===== src/rtl/rx_word_buf.sv =====
// Receive-side first-word-fall-through word buffer between the serial receiver and a ready/valid consumer.
// Optional dropped-word statistics counter (o_drop_cnt) is built when RX_WORD_BUF_STAT_EN is defined.
module rx_word_buf #(
   parameter int DW    = 16,
   parameter int DEPTH = 16
) (
   input  logic                     clk,
   input  logic                     rst_n,
   input  logic [DW-1:0]            i_rx_data,
   input  logic                     i_rx_vld,
   output logic [DW-1:0]            o_st_data,
   output logic                     o_st_vld,
   input  logic                     i_st_rdy,
   output logic [$clog2(DEPTH):0]   o_level,
   output logic                     o_full,
   output logic                     o_ovf,
   input  logic                     i_ovf_clr
`ifdef RX_WORD_BUF_STAT_EN
   ,
   output logic [15:0]              o_drop_cnt
`endif
);

   localparam int            AW       = $clog2(DEPTH);
   localparam logic [AW-1:0] PTR_ONE  = AW'(1);
   localparam logic [AW:0]   LVL_ONE  = (AW+1)'(1);
   localparam logic [AW:0]   LVL_FULL = (AW+1)'(DEPTH);

   logic [DW-1:0] mem_q [DEPTH];
   logic [AW-1:0] wr_ptr_q, wr_ptr_d;
   logic [AW-1:0] rd_ptr_q, rd_ptr_d;
   logic [AW:0]   level_q, level_d;
   logic          ovf_q, ovf_d;
   logic          push, pop, drop;

   // Handshake: the receiver side has no backpressure (i_rx_vld is a strobe);
   // the consumer side transfers a word on any cycle where o_st_vld && i_st_rdy.
   assign o_st_vld  = (level_q != '0);
   assign o_full    = (level_q == LVL_FULL);
   assign o_level   = level_q;
   assign o_ovf     = ovf_q;
   assign o_st_data = o_st_vld ? mem_q[rd_ptr_q] : '0;

   assign pop  = o_st_vld & i_st_rdy;
   assign push = i_rx_vld & (~o_full | pop);
   assign drop = i_rx_vld & o_full & ~pop;

   always_comb begin
      wr_ptr_d = wr_ptr_q;
      rd_ptr_d = rd_ptr_q;
      level_d  = level_q;
      ovf_d    = ovf_q;
      if (push) wr_ptr_d = wr_ptr_q + PTR_ONE;
      if (pop)  rd_ptr_d = rd_ptr_q + PTR_ONE;
      case ({push, pop})
         2'b10:   level_d = level_q + LVL_ONE;
         2'b01:   level_d = level_q - LVL_ONE;
         default: level_d = level_q;
      endcase
      // A drop in the same cycle as a clear leaves the flag set.
      if (drop)           ovf_d = 1'b1;
      else if (i_ovf_clr) ovf_d = 1'b0;
   end

   always_ff @(posedge clk or negedge rst_n) begin
      if (!rst_n) begin
         wr_ptr_q <= '0;
         rd_ptr_q <= '0;
         level_q  <= '0;
         ovf_q    <= 1'b0;
      end else begin
         wr_ptr_q <= wr_ptr_d;
         rd_ptr_q <= rd_ptr_d;
         level_q  <= level_d;
         ovf_q    <= ovf_d;
      end
   end

   // Storage is left uncleared on reset; emptiness comes from level_q alone.
   always_ff @(posedge clk) begin
      if (push) mem_q[wr_ptr_q] <= i_rx_data;
   end

`ifdef RX_WORD_BUF_STAT_EN
   logic [15:0] drop_cnt_q, drop_cnt_d;

   always_comb begin
      drop_cnt_d = drop_cnt_q;
      if (i_ovf_clr)                      drop_cnt_d = {15'd0, drop};
      else if (drop && drop_cnt_q != '1)  drop_cnt_d = drop_cnt_q + 16'd1;
   end

   always_ff @(posedge clk or negedge rst_n) begin
      if (!rst_n) drop_cnt_q <= '0;
      else        drop_cnt_q <= drop_cnt_d;
   end

   assign o_drop_cnt = drop_cnt_q;
`endif

endmodule


===== config.mk =====
export PLATFORM = ihp-sg13g2
export DESIGN_NAME = rx_word_buf
export DESIGN_NICKNAME = d
export VERILOG_FILES = /design/src/rtl/rx_word_buf.sv
export SDC_FILE = /design/constraint.sdc
export NUM_CORES = 1
export LEC_CHECK = 0
export ABC_CLOCK_PERIOD_IN_PS = 2300
export CAP_MARGIN = 10
export CORE_MARGIN = 24
export CORE_UTILIZATION = 39
export CTS_CLUSTER_SIZE = 8
export DETAILED_ROUTE_END_ITERATION = 16
export DONT_BUFFER_PORTS = 1
export GPL_TIMING_DRIVEN = 0
export PLACE_DENSITY_LB_ADDON = 0.08
export SYNTH_ARGS = -nofsm -noshare
export SYNTH_HDL_FRONTEND = slang
export SYNTH_SLANG_ARGS = --single-unit

===== constraint.sdc =====
create_clock -name clk -period 2.3 [get_ports clk]
set_clock_uncertainty 0.1 [all_clocks]
set_input_delay 0.46 -clock clk [delete_from_list [all_inputs] [get_ports clk]]
set_output_delay 0.46 -clock clk [all_outputs]
set_load 0.05 [all_outputs]

## Word-level counts from Yosys, hierarchy flattened

Memories as Yosys holds them, arrays and structs flattened.
Index checks and enable logic that the tools add are counted.

| storage, ports and cells | value |
|---|---|
| memories kept | 1 |
| bits of input ports | 21 |
| word-level logic and storage cells | 28 |
| output and inout port bits | 24 |
| RAM bits | 256 |
| register bits | 14 |

| operators by class | value |
|---|---|
| $add $sub $neg | 4 |
| bitwise operators | 7 |
| multiplexer cells | 6 |
| reductions and logical operators | 3 |
| eq/ne operators | 3 |

Memory list:

| name | depth | bits a word | read ports | clocked after memory_dff | write ports | line | source |
|---|---|---|---|---|---|---|---|
| mem_q | 16 | 16 | 1 | 0 | 1 | 29 | `logic [DW-1:0] mem_q [DEPTH];` |

Operator list:

| cell | count |
|---|---|
| two-way mux 16 bit | 1 |
| one-hot mux 5 bit (2 select lines) | 1 |
| adder 4 x 1 -> 4 bit, second input constant | 2 |
| adder 5 x 1 -> 5 bit, second input constant | 1 |
| equality test 5 bit, second input constant | 1 |
| nonzero test 5 bit | 1 |
| subtractor 5 x 1 -> 5 bit, second input constant | 1 |
| AND 1 bit | 4 |
| two-way mux 1 bit | 4 |
| nonzero test 2 bit | 2 |
| equality test 2 x 1 -> 1 bit, second input constant | 1 |
| equality test 2 bit, second input constant | 1 |
| NOT 1 bit | 2 |
| OR 1 bit | 1 |

## Depth between registers and ports, before layout

Gate-level depths: netlist of the first run.

| logic depth | value |
|---|---|
| depth in word-level cells | 6 |
| gate-level depth with buffers | 9 |
| mapped depth without buffers | 4 |

## Worst setup path after synthesis of the first run

OpenSTA, ideal clock, no wires.

| timing | value |
|---|---|
| path type | reg2out |
| start point | register level_q[0] (netlist: o_level[0]) |
| end point | output port o_st_data[10] |
| required time | 1.740 ns |
| buffers on the path | 4 |
| setup slack | 0.398 ns |
| cell stages (with the launch flop) | 9 |
| data arrival time | 1.342 ns |
| cells stage by stage | dfrbpq_1 > buf_16 > nor4_2 > buf_8 > nand2_1 > buf_2 > buf_4 > o21ai_1 > a21oi_1 |

| between the ends | value |
|---|---|
| word-level cells in the longest chain between the ends | 2 |

Ends and longest elaborated chain:

| element | line | source |
|---|---|---|
| start: declaration | 32 | `logic [AW:0] level_q, level_d;` |
| start signal: assignment | 74 | `level_q <= level_d;` |
| nonzero test 5 bit | 38 | `assign o_st_vld = (level_q != '0);` |
| named net o_st_vld | 12 | `output logic o_st_vld,` |
| two-way mux 16 bit | 42 | `assign o_st_data = o_st_vld ? mem_q[rd_ptr_q] : '0;` |
| end: declaration | 11 | `output logic [DW-1:0] o_st_data,` |

The timed path passes the listed nets, and every way through them passes these cells.

## Worst setup path in the final report of the first run

| timing | value |
|---|---|
| start point | register level_q[0] (netlist: o_level[0]) |
| end point | output port o_st_data[14] |

The elaborated chain is that of the path after synthesis.

==> results_dict.tcl, run 1 <==
set metrics [dict create \
    synth_seq_area_share 0.557 \
    core_um2 59700 \
    antenna_found_initial 0 \
    cts_tree "done" \
    path_class "reg2out" \
    numCtsBuffers 43 \
    start_util 0.398 \
    syn_inst 857 \
    routedWlPerCell_um 39.0 \
    final_core_util 0.477 \
    cts_hold_buf 0 \
    root_buffer "buf_8" \
    port_buffers 0 \
    via_per_inst 5.89 \
    finalSetupTns_ps 0 \
    io_pins 45 \
    fin_nets 1241 \
    die_h_um 295 \
    tap_cells 0 \
    h-tree-depth 3 \
    path_clk_slew_ps 30 \
    wirelength_mm 47.8 \
    worst_r2r_path_depth 10 \
    vias 7215 \
    drv_fanout 0 \
    yosys_warnings 1 \
    setup_viol 0 \
    maxSlewHeadroom 0.823 \
    dieArea_um2 86900 \
    grt_pass1_wl_mm 68.0 \
    hpwl_mm 36.5 \
    ys_seq_elements 270 \
    startpoint "o_level[0]" \
    grt_pass1_vias 8202 \
    r2r-start "o_level[0]" \
    endpoint "o_st_data[14]" \
    drtIter0Drc 265 \
    arrival_ps 1630 \
    clock.fmax_mhz 457 \
    peakVddDrop_mv 11.7 \
    diodes 0 \
    worst_setup_path_end_kind "output pin" \
    syn2layout_area_growth_pct 20.0 \
    worst_pin_slew_ps 444 \
    synth_area_um2 23800 \
    crit_required_ps 1740 \
    clockBufferDepth 3 \
    globalRoute.totalOverflow 0 \
    drc 0 \
    post_synth_num_cell_types 34 \
    final_common_cell "mux2_1" \
    power-per-cell-area_nw_per_um2 747 \
    clkSinkCount 270 \
    outcome "completed" \
    clk_latency_ps 310 \
    drt_pass1_iterations 4 \
    slew_viol_final 0 \
    final_layout_size_suffix_gt1_frac 0.144 \
    globalplace.congestion 0.461 \
    grt_util_all_layers 0.0730 \
    rsz0062_at_grt "false" \
    die_w_um 295 \
    rr_endpoint "mem_q[3][10]" \
    critPathLaunchType "flip-flop" \
    crit_fanout 8 \
    cap_violations 0 \
    grt_max_degree 15 \
    final_cell_mix "mux2_1, dfrbpq_1, tiehi, buf_1, mux4_1" \
    post-route-period-util 0.951 \
    p_leak_uw 2.17 \
    hold_viol_final 0 \
    worst-r2r-setup-slack_ps 410 \
    rows 64 \
    hp-class "in2async" \
    layout_min_cycle_time_ps 2190 \
    syn_avg_cell_area_um2 27.7 \
    ant_nets 0 \
]
worst min-delay path by stage:
stage	startpoint	to	slack, ps	cells after the start
finish	rst_n	o_level[1]	140	0
global route	rst_n	o_level[1]	100	0
CTS	rst_n	o_level[2]	120	0
detailed placement	mem_q[4][1]	mem_q[4][1]	210	1
global placement	mem_q[4][13]	mem_q[4][13]	210	1
floorplan	wr_ptr_q[2]	wr_ptr_q[2]	190	1
routing by layer:
metal,vias to the layer above,global-route usage,routed length [um]
Metal5,-,0,0
Metal1,3875,-,-
Metal2,3286,0.166,23600
Metal4,0,0,1010
Metal3,54,0.129,23300
critical path, stage by stage, from the launching register on:
cell and delay, ps:
dfrbpq_2 260, buf_16 110, nor4_2 190, buf_8 120, buf_8 80, nand2_2 100, buf_4 130, buf_8 100
o21ai_1 60, a21oi_2 160
what timing repair did:
item,CTS,global route
setup buffers,5,2
setup endpoints to repair,17,16
resized for setup,68,15
pin swaps,1,2
state kept, by name, indices dropped and copies added, names as in the netlist:
signal / flops
wr_ptr_q: 4
o_level: 5
mem_q: 256
o_ovf: 1
rd_ptr_q: 4
power by group:
group / switching, uW / total (uW) / internal (uW)
sequential: 814 / 10200 / 9430
clock: 1450 / 4260 / 2810
combinational: 3060 / 6780 / 3720
logic make-up (layout without fill, tap and decap cells):
| kind of cell | Yosys count | count (layout) | synth area share |
|---|---|---|---|
| simple gates | 66 | 66 | 0.0258 |
| mux | 339 | 339 | 0.313 |
| flops | 270 | 270 | 0.557 |
| other cells | 1 | 256 | 0.000306 |
| xor+xnor | 12 | 12 | 0.00733 |
| buf+inv | 105 | 218 | 0.0706 |
| compound gates | 64 | 64 | 0.0258 |
layout make-up:
type / count / area (um^2)
Buffer: 98 / 1670
Sequential cell: 270 / 13200
Inverter: 6 / 32.7
Clock inverter: 1 / 7.26
Clock buffer: 49 / 2030
Tie cell: 256 / 1860
Timing Repair Buffer: 64 / 735
Multi-Input combinational cell: 481 / 8930
Fill cell: 3273 / 31200
stage by stage:
stage / instance area, um^2 / instances / hold WS, ps / total power [uW] / worst slack, ps
after floorplan: 25600 / 1112 / 186 / 15100 / 398
after global placement: 25600 / 1112 / 208 / 16500 / 57.7
after detailed placement: 26000 / 1169 / 210 / 16800 / -417
after CTS: 28400 / 1224 / 119 / 21400 / 3.83
after global routing: 28500 / 1225 / 101 / 22200 / 1.37
final: 28500 / 1225 / 143 / 21300 / 114
synth_stat cells, drive strengths merged:
cell type / number / area (um^2)
xnor2: 9 / 131
nand4: 1 / 10.9
inv: 6 / 32.7
nand2: 19 / 142
mux2: 275 / 5000
buf: 99 / 1640
or2: 1 / 9.07
tiehi: 1 / 7.26
a21o: 3 / 43.5
and2: 1 / 9.07
nor2b: 3 / 27.2
nand3: 2 / 18.1
xor2: 3 / 43.5
nor3: 3 / 41.7
nor4: 1 / 21.8
nand3b: 2 / 25.4
or3: 1 / 12.7
dfrbpq: 270 / 13200
o21ai: 35 / 318
or4: 1 / 16.3
nand2b: 18 / 163
a21oi: 23 / 220
mux4: 64 / 2440
a22oi: 3 / 32.5
nor2: 13 / 116
No activity file was read; power rests on OpenSTA's default activity.
==> run 2: changes to the inputs <==
--- a/config.mk
+++ b/config.mk
@@ -7,8 +7,7 @@
 export LEC_CHECK = 0
 export ABC_CLOCK_PERIOD_IN_PS = 2300
 export CAP_MARGIN = 10
-export CORE_MARGIN = 24
-export CORE_UTILIZATION = 39
+export CORE_UTILIZATION = 35
 export CTS_CLUSTER_SIZE = 8
 export DETAILED_ROUTE_END_ITERATION = 16
 export DONT_BUFFER_PORTS = 1
==> results_dict.tcl, run 2 (synthesis gave the netlist of run 1 again) <==
set metrics [dict create \
    slew_viol_final 0 \
    drtIter0Drc 303 \
    hold_viol_final 0 \
    hp-class "in2async" \
    start_util 0.355 \
    arrival_ps 1670 \
    maxSlewHeadroom 0.822 \
    globalRoute.totalOverflow 0 \
    largest_register "mem_q" \
    antenna_found_initial 0 \
    clockBufferDepth 3 \
    critPathLaunchType "flip-flop" \
    clk_latency_ps 320 \
    clock.fmax_mhz 449 \
    worst_pin_slew_ps 447 \
    final_common_cell "mux2_1" \
    cts_tree "done" \
    numCtsBuffers 43 \
    drt_pass1_iterations 4 \
    syn2layout_area_growth_pct 20.5 \
    fin_nets 1245 \
    rows 68 \
    die_h_um 296 \
    via_per_inst 5.88 \
    crit_required_ps 1740 \
    io_pins 45 \
    cts_hold_buf 0 \
    worst_setup_path_end_kind "output pin" \
    clkSinkCount 270 \
    largest_register_ff_count 256 \
    globalplace.congestion 0.464 \
    die_w_um 296 \
    final_layout_size_suffix_gt1_frac 0.146 \
    dp_cells 1169 \
    crit_fanout 8 \
    grt_max_degree 15 \
    power-per-cell-area_nw_per_um2 749 \
    tap_cells 0 \
    routedWlPerCell_um 40.3 \
    path_class "reg2out" \
    setup_viol 0 \
    peakVddDrop_mv 15.1 \
    finalNonFillerCells 1229 \
    diodes 0 \
    root_buffer "buf_8" \
    layout_min_cycle_time_ps 2230 \
    core_um2 66900 \
    final_cell_mix "mux2_1, dfrbpq_1, tiehi, buf_1, mux4_1" \
    worst_r2r_path_depth 11 \
    drc 0 \
    cap_violations 0 \
    hpwl_mm 37.4 \
    drv_fanout 0 \
    finalSetupTns_ps 0 \
    wirelength_mm 49.5 \
    rsz0062_at_grt "true" \
    path_clk_slew_ps 30 \
    grt_util_all_layers 0.0744 \
    outcome "completed" \
    dieArea_um2 87300 \
    h-tree-depth 3 \
    fillers 3838 \
    grt_pass1_wl_mm 70.5 \
    port_buffers 0 \
    vias 7222 \
    ant_nets 0 \
    p_leak_uw 2.61 \
    grt_pass1_vias 8237 \
    post-route-period-util 0.967 \
]
[run 2: through the flow]
stage               setup WS, ps  utilization  total power (uW)  hold slack, ps  instance area, um^2
floorplan                    398            -             15100             186                25600
global placement            47.7        0.383             16600             208                25600
detailed placement          -494        0.389             16800             210                26000
CTS                         4.34        0.425             21500             120                28400
global route               -30.2        0.428             22400             108                28600
finish                      75.0        0.428             21400             142                28600
[run 2: metal layers]
layer	track usage	wire length (um)	up-vias	share of wire
Metal4	0.00112	236	0	0.0048
Metal1	-	-	3884	-
Metal2	0.165	24600	3310	0.50
Metal3	0.134	24700	28	0.50
Metal5	0	0	-	0
[run 2: path summary, 6_finish.rpt]
kind,slack [ps],from,to
worst max-delay path,70,rd_ptr_q[1],o_st_data[13]
worst min-delay path,140,rst_n,o_level[1]
worst max register to register,220,o_level[0],mem_q[7][11]
worst min register to register,210,mem_q[13][4],mem_q[13][4]
max in group asynchronous,1920,rst_n,rd_ptr_q[2]
min in group clk,200,i_ovf_clr,o_ovf
[run 2: layout make-up]
type / instances / area [um^2] / area share
sequential: 270 / 13200 / 0.462
multi-input combinational: 481 / 8930 / 0.312
clock buffer: 49 / 2030 / 0.0708
tie: 256 / 1860 / 0.0649
buffer: 99 / 1730 / 0.0604
timing repair buffer: 67 / 798 / 0.0279
inverter: 6 / 32.7 / 0.00114
clock inverter: 1 / 7.26 / 0.000254
[run 2: worst max-delay path, stage by stage (launching register included)]
cell and delay (ps):
dfrbpq_1 170, buf_2 90, buf_4 120, buf_8 120, buf_2 120, buf_4 160
mux4_1 150, o21ai_1 170, a21oi_2 250
[run 2: what timing repair did]
action	CTS	global route
setup endpoints to repair	17	16
pin swaps	2	3
setup buffers	4	6
endpoints found under the hold margin	0	0
resized for setup	75	14
[run 2: where the power goes]
group / internal [uW] / switching (uW)
Combinational: 3770 / 3120
Clock: 2810 / 1500
Sequential: 9430 / 813
Total: 16000 / 5440
